==> config.mk <==
export PLATFORM = ihp-sg13g2
export DESIGN_NAME = flash_arbiter
export DESIGN_NICKNAME = d
export VERILOG_FILES = /design/src/rtl/flash_arbiter.sv
export SDC_FILE = /design/constraint.sdc
export NUM_CORES = 1
export LEC_CHECK = 0
export BUFFER_PORTS_ARGS = -buffer_cell sg13g2_buf_2
export CAP_MARGIN = 40
export CORE_ASPECT_RATIO = 1.25
export CORE_MARGIN = 25
export CORE_UTILIZATION = 38
export DETAILED_ROUTE_END_ITERATION = 6
export PLACE_DENSITY = 0.64
export SETUP_SLACK_MARGIN = 0.2
export SKIP_LAST_GASP = 1
export SYNTH_ARGS = -nofsm -noshare
export SYNTH_HDL_FRONTEND = slang
export SYNTH_SLANG_ARGS = --single-unit
==> constraint.sdc <==
create_clock -name in_clk -period 1.7 [get_ports in_clk]
set_input_delay 0.425 -clock in_clk [delete_from_list [all_inputs] [get_ports in_clk]]
set_output_delay 0.425 -clock in_clk [all_outputs]
set_load 0.01 [all_outputs]
==> src/rtl/flash_arbiter.sv <==
// Two-requester round-robin front end for the flash_serial engine: grants one
// requester, sequences its burst of in_len+1 words, and returns/requests data.
module flash_arbiter #(
  parameter int WORD_BITS     = 8,
  parameter int ADDRESS_WORDS = 3,
  parameter int LEN_BITS      = 8
) (
  input  logic                                 in_clk,
  input  logic                                 in_rst,
  input  logic [1:0]                           in_req,
  input  logic [1:0]                           in_read,
  input  logic [2*WORD_BITS*ADDRESS_WORDS-1:0] in_addr,
  input  logic [2*LEN_BITS-1:0]                in_len,
  input  logic [2*WORD_BITS-1:0]               in_wdata,
  output logic [1:0]                           out_grant,
  output logic [WORD_BITS-1:0]                 out_rdata,
  output logic                                 out_rvalid,
  output logic                                 out_wnext,
  output logic                                 out_done,
  output logic                                 out_flash_enable,
  output logic                                 out_flash_read,
  output logic [WORD_BITS*ADDRESS_WORDS-1:0]   out_flash_addr,
  output logic [WORD_BITS-1:0]                 out_flash_data,
  input  logic [WORD_BITS-1:0]                 in_flash_data,
  input  logic                                 in_flash_next_word,
  input  logic                                 in_flash_word_finished
);

  localparam int AW = WORD_BITS * ADDRESS_WORDS;

  typedef enum logic [1:0] {S_IDLE, S_RUN, S_DRAIN, S_DONE} state_t;

  state_t                r_state;
  state_t                w_next;
  logic                  r_nw_q;
  logic                  r_wf_q;
  logic                  r_last_grant;
  logic                  r_sel;
  logic                  r_rw;
  logic [AW-1:0]         r_addr;
  logic [LEN_BITS-1:0]   r_len;
  logic [LEN_BITS-1:0]   r_word_ctr;
  logic [WORD_BITS-1:0]  r_rdata;
  logic                  r_rvalid;
  logic                  r_wnext;

  logic                  w_nw_rise;
  logic                  w_wf_fall;
  logic                  w_pick;
  logic                  w_last_word;

  assign w_nw_rise   = in_flash_next_word & ~r_nw_q;
  assign w_wf_fall   = ~in_flash_word_finished & r_wf_q;
  assign w_last_word = (r_word_ctr == r_len);
  // On a tie the requester not served last wins; otherwise whoever asks.
  assign w_pick      = (&in_req) ? ~r_last_grant : in_req[1];

  always_ff @(posedge in_clk) begin
    if (!in_rst) r_state <= S_IDLE;
    else         r_state <= w_next;
  end

  always_comb begin
    w_next = r_state;
    unique case (r_state)
      S_IDLE:  if (|in_req) w_next = S_RUN;
      S_RUN:   if (w_nw_rise && w_last_word) w_next = S_DRAIN;
      S_DRAIN: if (w_wf_fall) w_next = S_DONE;
      S_DONE:  w_next = S_IDLE;
      default: w_next = S_IDLE;
    endcase
  end

  always_comb begin
    out_flash_enable = 1'b0;
    out_flash_read   = 1'b1;
    out_grant        = 2'b00;
    out_done         = 1'b0;
    out_flash_data   = '0;
    unique case (r_state)
      S_IDLE: ;
      S_RUN: begin
        // Enable drops in the very cycle the engine asks for the word after the last.
        out_flash_enable = ~(w_nw_rise && w_last_word);
        out_flash_read   = r_rw;
        out_grant        = r_sel ? 2'b10 : 2'b01;
        out_flash_data   = r_rw ? '0 : (r_sel ? in_wdata[2*WORD_BITS-1:WORD_BITS]
                                              : in_wdata[WORD_BITS-1:0]);
      end
      S_DRAIN: begin
        out_flash_read = r_rw;
        out_grant      = r_sel ? 2'b10 : 2'b01;
        out_flash_data = r_rw ? '0 : (r_sel ? in_wdata[2*WORD_BITS-1:WORD_BITS]
                                            : in_wdata[WORD_BITS-1:0]);
      end
      S_DONE: begin
        out_flash_read = r_rw;
        out_done       = 1'b1;
      end
      default: ;
    endcase
  end

  always_ff @(posedge in_clk) begin
    if (!in_rst) begin
      r_nw_q       <= 1'b0;
      r_wf_q       <= 1'b0;
      r_last_grant <= 1'b1;
      r_sel        <= 1'b0;
      r_rw         <= 1'b1;
      r_addr       <= '0;
      r_len        <= '0;
      r_word_ctr   <= '0;
      r_rdata      <= '0;
      r_rvalid     <= 1'b0;
      r_wnext      <= 1'b0;
    end else begin
      r_nw_q   <= in_flash_next_word;
      r_wf_q   <= in_flash_word_finished;
      r_rvalid <= 1'b0;
      r_wnext  <= 1'b0;
      unique case (r_state)
        S_IDLE: begin
          if (|in_req) begin
            r_sel      <= w_pick;
            r_rw       <= in_read[w_pick];
            r_addr     <= w_pick ? in_addr[2*AW-1:AW] : in_addr[AW-1:0];
            r_len      <= w_pick ? in_len[2*LEN_BITS-1:LEN_BITS] : in_len[LEN_BITS-1:0];
            r_word_ctr <= '0;
          end
        end
        S_RUN: begin
          if (w_wf_fall && (r_word_ctr < r_len)) begin
            r_word_ctr <= r_word_ctr + 1'b1;
            if (r_rw) begin
              r_rdata  <= in_flash_data;
              r_rvalid <= 1'b1;
            end else begin
              r_wnext  <= 1'b1;
            end
          end
        end
        S_DRAIN: begin
          if (w_wf_fall && r_rw) begin
            r_rdata  <= in_flash_data;
            r_rvalid <= 1'b1;
          end
        end
        S_DONE: r_last_grant <= r_sel;
        default: ;
      endcase
    end
  end

  assign out_flash_addr = r_addr;
  assign out_rdata      = r_rdata;
  assign out_rvalid     = r_rvalid;
  assign out_wnext      = r_wnext;

endmodule

==> impl_metrics.py, run 1 <==
metrics = {
    "outcome": {
        "outcome": "finished, violations left",
        "violations": "fanout limit",
    },
    "timing": {
        "relSlewSlack": 0.841,
        "tightest_slew_ns": 0.398,
        "finalSetupTns_ns": 0,
        "fin_crit_sh": 0.926,
        "fin_skew_ns": 0.00515,
        "hold_violations": 0,
        "whs_ns": 0.262,
        "rsz0062_at_grt": "yes",
        "fmax_mhz": 636,
        "period_minus_slack_ns": 1.57,
        "drv_slew": 0,
        "drv_fanout": 1,
        "final-setup-viol-count": 0,
    },
    "worst_setup_path": {
        "start_kind": "flop",
        "worstPathMaxFanout": 2,
        "setup.worst_path.end_class": "output pin",
        "path_class": "flop to output pin",
        "crit_arrival_ns": 1.15,
        "required_ns": 1.27,
    },
    "floorplan": {
        "die-area_um2": 31100,
        "start_util": 0.397,
        "die_h_um": 191,
        "tap_cells": 0,
        "rows": 36,
        "io_pins": 143,
        "dieWidth_um": 163,
        "coreArea_um2": 15200,
    },
    "clock_network": {
        "clk_latency_ns": 0.33,
        "numCtsBuffers": 17,
        "cts-root-buf": "buf_4",
        "cts.sinks": 57,
        "clock_path_buffers": 2,
        "cts_tree": "done",
        "htree_levels": 4,
        "path_clk_slew_ns": 0.03,
    },
    "global_route": {
        "grt_max_degree": 17,
        "grt.overflow.total": 0,
        "groute.usage.overall": 0.0660,
        "grt_pass1_wl_mm": 22.2,
        "antenna_found_initial": 0,
        "first_global_vias": 3352,
    },
    "drt": {
        "drtAntennaViolNets": 0,
        "firstDrtPassIters": 4,
        "drt_iter0_markers": 162,
        "vias": 3214,
        "drc": 0,
        "via_per_inst": 4.85,
        "wl_per_cell_um": 22.6,
        "drt-total-wl_mm": 15.0,
    },
    "synthesis": {
        "synthCells": 406,
        "syn_area_um2": 6040,
        "yosys_register_bits": 57,
        "synthFlopType": "dfrbpq_1",
        "avgSynthCellArea_um2": 14.9,
        "seq_area_frac_synth": 0.463,
        "yosys_warnings": 1,
        "ys_types": 31,
    },
    "worst_hold_path": {
        "hp-class": "input pin to flop",
    },
    "cells_and_area": {
        "layout-drive-gt1-share": 0.308,
        "area_growth_pct": 42.4,
        "final_design_area_no_fill_um2": 8600,
        "fin_nets": 754,
        "postLayoutCoreUtil": 0.565,
        "num_antenna_cells": 0,
    },
    "placement": {
        "hpwl_mm": 12.4,
        "placed_cell_area_um2": 7890,
        "place_congestion": 0.600,
        "port_buffers": 142,
    },
    "flow_run": {
        "max_cap_violations": 0,
    },
    "pwr": {
        "power_mw": 4.27,
        "p_leak_nw": 457,
        "cellPowerDensity_nw_per_um2": 497,
        "ir_drop_mv": 6.43,
    },
}
cells by family (layout without fill, tap and decap cells):
group                  after synthesis  count (layout)  synth area share
buffers and inverters               41             242            0.0490
flip-flops                          57              57             0.463
other                                1              57           0.00120
multiplexers                        15              15            0.0451
XOR/XNOR                             8               8            0.0192
AO/OA/AOI/OAI                       97              97             0.152
AND/OR/NAND/NOR                    187             187             0.271
final timing paths:
path | slack (ns) | cells after the start | endpoint | startpoint
max | 0.13 | 6 | out_flash_enable | r_word_ctr[6]$_SDFFE_PN0P_
min | 0.26 | 2 | r_wf_q$_SDFF_PN0_ | in_flash_word_finished
max reg2reg | 0.25 | 8 | out_rdata[4]$_SDFFE_PN0P_ | r_word_ctr[4]$_SDFFE_PN0P_
min reg2reg | 0.28 | 1 | out_wnext$_SDFF_PN0_ | r_rw$_SDFFE_PN1P_
report_power, final:
group	total, mW	switching (mW)	internal [mW]
logic	1.03	0.515	0.517
registers	2.12	0.0744	2.05
clock network	1.12	0.398	0.719
critical path, stage by stage, from the launching register on:
cell and delay (ns):
dfrbpq_2 0.19, xnor2_1 0.09, nand4_1 0.13, buf_2 0.12, nor4_2 0.13, nor2b_1 0.07
buf_2 0.10
what timing repair did:
action | CTS | global route
gates resized for setup | 11 | 21
setup endpoints to repair | 9 | 25
pin swaps | 4 | 17
hold buffers | 0 | 0
setup buffers | 12 | 7
Yosys cell counts (2+ instances only):
cell | count | area (µm²)
buf_1 | 23 | 167
dfrbpq_1 | 57 | 2790
nand3_1 | 6 | 54.4
nor3_1 | 2 | 18.1
nor2_1 | 17 | 123
xor2_1 | 2 | 29.0
xnor2_1 | 6 | 87.1
o21ai_1 | 39 | 354
nand2b_1 | 10 | 90.7
nand4_1 | 3 | 32.7
a22oi_1 | 4 | 43.4
mux2_1 | 15 | 272
inv_1 | 15 | 81.6
or2_1 | 2 | 18.1
a21oi_1 | 48 | 435
nand2_1 | 40 | 290
nor2b_1 | 43 | 390
and3_1 | 2 | 25.4
a221oi_1 | 4 | 58.1
and2_1 | 57 | 517
state kept, by name, indices dropped and copies added, names as in the netlist:
signal	count
r_word_ctr	8
out_wnext	1
r_last_grant	1
r_nw_q	1
out_flash_addr	24
r_rw	1
r_wf_q	1
r_state	2
r_len	8
out_rdata	8
out_rvalid	1
r_sel	1
cell usage in the layout (no fill, tap or decap), drive strengths merged, types with 3 or more instances in the layout:
cell type and count:
buf 220, and2 57, tiehi 57, dfrbpq 57, a21oi 49, nor2b 44, nand2 40, o21ai 39
inv 22, nor2 17, mux2 15, nand2b 10, xnor2 6, nand3 6, a221oi 4, a22oi 4
nand4 3
stage by stage:
step                worst slack (ns)  instances
finish                         0.126        663
global route                  0.0175        663
CTS                           0.0927        656
detailed placement             0.176        620
global placement               0.211        620
floorplan                      0.368        462
final cells by class:
class	count	area, µm²
tie	57	414
clock inverter	7	38.1
timing repair buffer	203	1870
multi-input combinational	307	2990
sequential	57	2810
fill	907	6620
clock buffer	17	392
inverter	15	81.6
metal layers:
metal   routed length (µm)  GRT usage  vias to the layer above  part of all wire
Metal5                  19          0                        -            0.0013
Metal4                 287          0                        5             0.019
Metal3                6790      0.108                       49              0.45
Metal2                7870      0.162                     1320              0.53
Metal1                   -          -                     1840                 -
(Power assumes the default switching activity.)
==> run 2: changes to the inputs <==
CORE_UTILIZATION = 51   (was 38)
PLACE_DENSITY = 0.83   (was 0.64)
==> impl_metrics.py, run 2 (synthesis results as in run 1) <==
metrics = {
    "pwr": {
        "netSwitchingPower_mw": 1.01,
        "p_sw_frac": 0.237,
        "cellPowerDensity_nw_per_um2": 498,
        "seqPwrFrac": 0.500,
        "p_comb_frac": 0.239,
        "p_int_mw": 3.26,
        "ir_drop_mv": 9.20,
        "pwr-share-clk": 0.261,
        "power_mw": 4.27,
        "p_leak_nw": 234,
    },
    "clock_network": {
        "path_clk_slew_ns": 0.03,
        "cts_tree": "done",
        "numCtsBuffers": 17,
        "ctsHoldBuffers": 0,
        "clk_latency_ns": 0.33,
        "clock_path_buffers": 2,
        "cts-root-buf": "buf_4",
        "cts.sinks": 57,
        "htree_levels": 4,
    },
    "drt": {
        "drc": 0,
        "wl_per_cell_um": 23.9,
        "wl_metal3_mm": 6.82,
        "drt_iter0_markers": 272,
        "wl_metal4_um": 512,
        "firstDrtPassIters": 5,
        "via_per_inst": 5.20,
        "vias": 3450,
        "drt-total-wl_mm": 15.8,
        "drtAntennaViolNets": 0,
        "wl_metal2_mm": 8.52,
    },
    "timing": {
        "finalSetupTns_ns": 0,
        "drv_fanout": 1,
        "relSlewSlack": 0.835,
        "fin_crit_sh": 0.919,
        "drv_slew": 0,
        "fmax_mhz": 640,
        "fin_skew_ns": 0.00357,
        "tightest_slew_ns": 0.414,
        "final-setup-viol-count": 0,
        "hold_violations": 0,
        "rsz0062_at_grt": "yes",
        "period_minus_slack_ns": 1.56,
    },
    "worst_setup_path": {
        "required_ns": 1.27,
        "start_kind": "flop",
        "crit_buf_inv": 1,
        "worstPathMaxFanout": 4,
        "cpLargestDelayFamily": "simple AND/OR/NAND/NOR gates",
        "setup.worst_path.end_class": "output pin",
        "cp_slowest_cell": "dfrbpq_2",
        "path_class": "flop to output pin",
        "crit_chain": "xnor2_1, nand4_1, nor4_2, nor2b_1, buf_2",
        "path_depth": 5,
        "max_stage_delay_ns": 0.20,
        "crit_arrival_ns": 1.14,
        "reg2regPathDepth": 8,
    },
    "placement": {
        "place_congestion": 0.608,
        "hpwl_mm": 12.6,
        "placed_cell_area_um2": 7830,
        "port_buffers": 142,
    },
    "floorplan": {
        "rows": 31,
        "io_pins": 143,
        "die-area_um2": 25300,
        "dieWidth_um": 147,
        "tap_cells": 0,
        "die_h_um": 172,
        "coreArea_um2": 11300,
        "start_util": 0.534,
    },
    "global_route": {
        "grt_max_degree": 17,
        "grt_pass1_wl_mm": 23.2,
        "groute.usage.overall": 0.0849,
        "antenna_found_initial": 0,
        "grt.overflow.total": 0,
        "first_global_vias": 3348,
    },
    "flow_run": {
        "max_cap_violations": 0,
    },
    "cells_and_area": {
        "mostFrequentLayoutCell": "buf_2",
        "num_antenna_cells": 0,
        "area_growth_pct": 42.0,
        "nFillCells": 499,
        "final_design_area_no_fill_um2": 8570,
        "layout-drive-gt1-share": 0.307,
        "largest_register_ff_count": 24,
        "fin_nets": 755,
        "layout_common_cells": "150 x buf_2, 57 x and2_1, 57 x tiehi, 48 x a21oi_1, 48 x buf_1",
    },
    "outcome": {
        "violations": "fanout limit",
        "outcome": "finished, violations left",
    },
    "worst_hold_path": {
        "hp-class": "input pin to flop",
        "min_path_cells": 2,
    },
}
## run 2: cell count changes in the layout (fill, tap and decap cells not counted), sizes merged
cell and delta:
buf +1
## run 2: path summary, 6_finish.rpt
check | startpoint | slack (ns) | endpoint
worst max-delay path | r_word_ctr[3]$_SDFFE_PN0P_ | 0.14 | out_flash_enable
worst min-delay path | in_flash_word_finished | 0.26 | r_wf_q$_SDFF_PN0_
worst max register to register | r_word_ctr[4]$_SDFFE_PN0P_ | 0.29 | r_word_ctr[3]$_SDFFE_PN0P_
worst min register to register | r_rw$_SDFFE_PN1P_ | 0.29 | out_wnext$_SDFF_PN0_
## run 2: area by class of cell
type | instances | area (µm²) | area share
Clock buffer | 17 | 392 | 0.0457
Clock inverter | 7 | 38.1 | 0.00445
Inverter | 15 | 81.6 | 0.00953
Multi-Input combinational cell | 307 | 2990 | 0.349
Sequential cell | 57 | 2820 | 0.329
Tie cell | 57 | 414 | 0.0483
Timing Repair Buffer | 204 | 1830 | 0.214
## run 2: routing by layer
layer,share of wire,vias up,GRT usage
Metal2,0.54,1489,0.221
Metal3,0.43,111,0.129
Metal4,0.032,0,0.000925
Metal5,0,-,0
Metal1,-,1850,-
## run 2: power groups by stage
stage	sequential, mW	clock (mW)	combinational (mW)
6_report	2.13	1.11	1.02
5_1_grt	2.14	1.20	1.12
4_1_cts	2.12	1.14	0.947
3_5_place_dp	2.15	0	0.889
3_3_place_gp	2.14	0	0.854
2_1_floorplan	2.14	0	0.539
## run 2: timing repair
| item | 4_1_cts | 5_1_grt |
|---|---|---|
| pin swaps | 4 | 18 |
| endpoints found under the setup margin | 9 | 25 |
| resized for setup | 14 | 24 |
| setup buffers | 16 | 5 |
## run 2: through the flow
| stage | std cells | setup WS [ns] | utilization | hold slack [ns] |
|---|---|---|---|---|
| 2_1_floorplan | 462 | 0.368 | - | 0.264 |
| 3_3_place_gp | 619 | 0.217 | 0.693 | 0.314 |
| 3_5_place_dp | 619 | 0.134 | 0.693 | 0.320 |
| 4_1_cts | 659 | 0.153 | 0.745 | 0.246 |
| 5_1_grt | 664 | 0.0428 | 0.758 | 0.231 |
| 6_report | 664 | 0.137 | 0.758 | 0.256 |
==> run 3: changes to the inputs <==
CORE_UTILIZATION = 50   (was 51)
PLACE_DENSITY = 0.81   (was 0.83)
==> impl_metrics.py, run 3 (synthesis results as in run 1) <==
metrics = {
    "timing": {
        "drv_fanout": 1,
        "rsz0062_at_grt": "yes",
        "fmax_mhz": 644,
        "finalSetupTns_ns": 0,
        "whs_ns": 0.260,
        "fin_skew_ns": 0.00711,
        "period_minus_slack_ns": 1.55,
        "final-setup-viol-count": 0,
        "drv_slew": 0,
        "fin_crit_sh": 0.913,
        "tightest_slew_ns": 0.338,
        "hold_violations": 0,
        "relSlewSlack": 0.865,
    },
    "worst_hold_path": {
        "hp-class": "input pin to flop",
        "hp-start": "in_flash_word_finished",
        "worst_hold_path.endpoint": "r_wf_q$_SDFF_PN0_",
        "min_path_cells": 2,
    },
    "drt": {
        "via_per_inst": 5.05,
        "vias": 3385,
        "drtAntennaViolNets": 0,
        "drt_iter0_markers": 212,
        "drc": 0,
        "drt-total-wl_mm": 15.7,
        "firstDrtPassIters": 4,
        "wl_per_cell_um": 23.5,
    },
    "outcome": {
        "outcome": "finished, violations left",
        "violations": "fanout limit",
    },
    "worst_setup_path": {
        "reg2regPathDepth": 9,
        "start_kind": "flop",
        "crit_arrival_ns": 1.13,
        "reg2reg_from": "r_word_ctr[4]$_SDFFE_PN0P_",
        "worstPathMaxFanout": 4,
        "max_stage_delay_ns": 0.20,
        "setup.worst_path.end_class": "output pin",
        "path_class": "flop to output pin",
        "r2r_slack_ns": 0.24,
        "cp_slowest_cell": "dfrbpq_2",
        "required_ns": 1.27,
        "crit_chain": "xnor2_1, nand4_1, nor4_2, nor2b_2, buf_2",
        "r2r_end": "r_word_ctr[1]$_SDFFE_PN0P_",
    },
    "pwr": {
        "ir_drop_mv": 14.2,
        "power_mw": 4.27,
        "netSwitchingPower_mw": 1.01,
        "seqPwrFrac": 0.498,
        "p_comb_frac": 0.240,
        "cellPowerDensity_nw_per_um2": 496,
        "p_int_mw": 3.26,
        "p_sw_frac": 0.237,
        "pwr-share-clk": 0.262,
        "p_leak_nw": 255,
    },
    "clock_network": {
        "cts.sinks": 57,
        "clk_latency_ns": 0.33,
        "numCtsBuffers": 17,
        "cts-root-buf": "buf_4",
        "clock_path_buffers": 2,
        "htree_levels": 4,
        "path_clk_slew_ns": 0.03,
        "cts_tree": "done",
    },
    "floorplan": {
        "die-area_um2": 25600,
        "die_h_um": 173,
        "tap_cells": 0,
        "start_util": 0.512,
        "dieWidth_um": 148,
        "io_pins": 143,
        "rows": 32,
        "coreArea_um2": 11800,
    },
    "cells_and_area": {
        "layout_common_cells": "148 x buf_2, 57 x and2_1, 57 x tiehi, 57 x buf_1, 48 x a21oi_1",
        "layout-drive-gt1-share": 0.300,
        "num_antenna_cells": 0,
        "fin_nets": 761,
        "multi_input_area_um2": 3000,
        "seq_area_um2": 2820,
        "largest_register_ff_count": 24,
        "nFillCells": 574,
        "mostFrequentLayoutCell": "buf_2",
        "area_growth_pct": 42.7,
    },
    "global_route": {
        "grt_max_degree": 17,
        "grt.overflow.total": 0,
        "antenna_found_initial": 0,
        "first_global_vias": 3424,
        "groute.usage.overall": 0.0821,
        "grt_pass1_wl_mm": 23.0,
    },
    "placement": {
        "hpwl_mm": 12.4,
        "port_buffers": 142,
        "place_congestion": 0.588,
    },
    "flow_run": {
        "max_cap_violations": 0,
    },
}
==> run 3: area by class of cell <==
cell class,count,area share
timing repair buffer,210,0.218
tie,57,0.0480
clock buffer,17,0.0455
sequential,57,0.327
inverter,15,0.00948
multi-input combinational,307,0.348
clock inverter,7,0.00442
==> run 3: stage by stage <==
step | worst slack, ns | cell area [µm²] | utilization | cells
floorplan | 0.368 | 6440 | - | 462
global placement | 0.168 | 7830 | 0.664 | 617
detailed placement | 0.106 | 7830 | 0.664 | 617
CTS | 0.115 | 8420 | 0.715 | 656
global route | 0.0541 | 8610 | 0.731 | 670
finish | 0.147 | 8610 | 0.731 | 670
==> run 3: per-layer routing <==
layer	share of wire	global-route usage	routed length (µm)
Metal2	0.54	0.214	8540
Metal4	0.032	0	509
Metal3	0.42	0.123	6690
Metal5	0	0	0
==> run 3: worst max-delay path by stage <==
stage	slack (ns)	end	start	cells after the start
floorplan	0.37	out_flash_addr[15]$_SDFFE_PN0P_	in_req[1]	8
global placement	0.17	out_flash_addr[20]$_SDFFE_PN0P_	in_req[1]	8
detailed placement	0.11	out_flash_addr[13]$_SDFFE_PN0P_	in_req[1]	8
CTS	0.12	out_flash_enable	r_len[4]$_SDFFE_PN0P_	5
global route	0.05	out_flash_enable	r_len[5]$_SDFFE_PN0P_	5
finish	0.15	out_flash_enable	r_word_ctr[3]$_SDFFE_PN0P_	5
==> run 3: repair_timing <==
action	4_1_cts	5_1_grt
pin swaps	5	19
endpoints found under the setup margin	9	26
hold buffers	0	0
setup buffers	15	14
gates resized for setup	19	16
==> run 3: worst max-delay path, delay by kind of cell (launching register included) <==
kind	cells	cell delay [ns]
DFF	1	0.20
and+or+nand+nor	3	0.40
xor gates and xnor gates	1	0.09
buffers and inverters	1	0.09
==> run 3: power by group through the flow <==
stage	Sequential (mW)	Clock [mW]	Combinational [mW]
2_1_floorplan	2.14	0	0.539
3_3_place_gp	2.14	0	0.859
3_5_place_dp	2.15	0	0.886
4_1_cts	2.13	1.14	0.950
5_1_grt	2.14	1.20	1.13
6_report	2.13	1.12	1.02
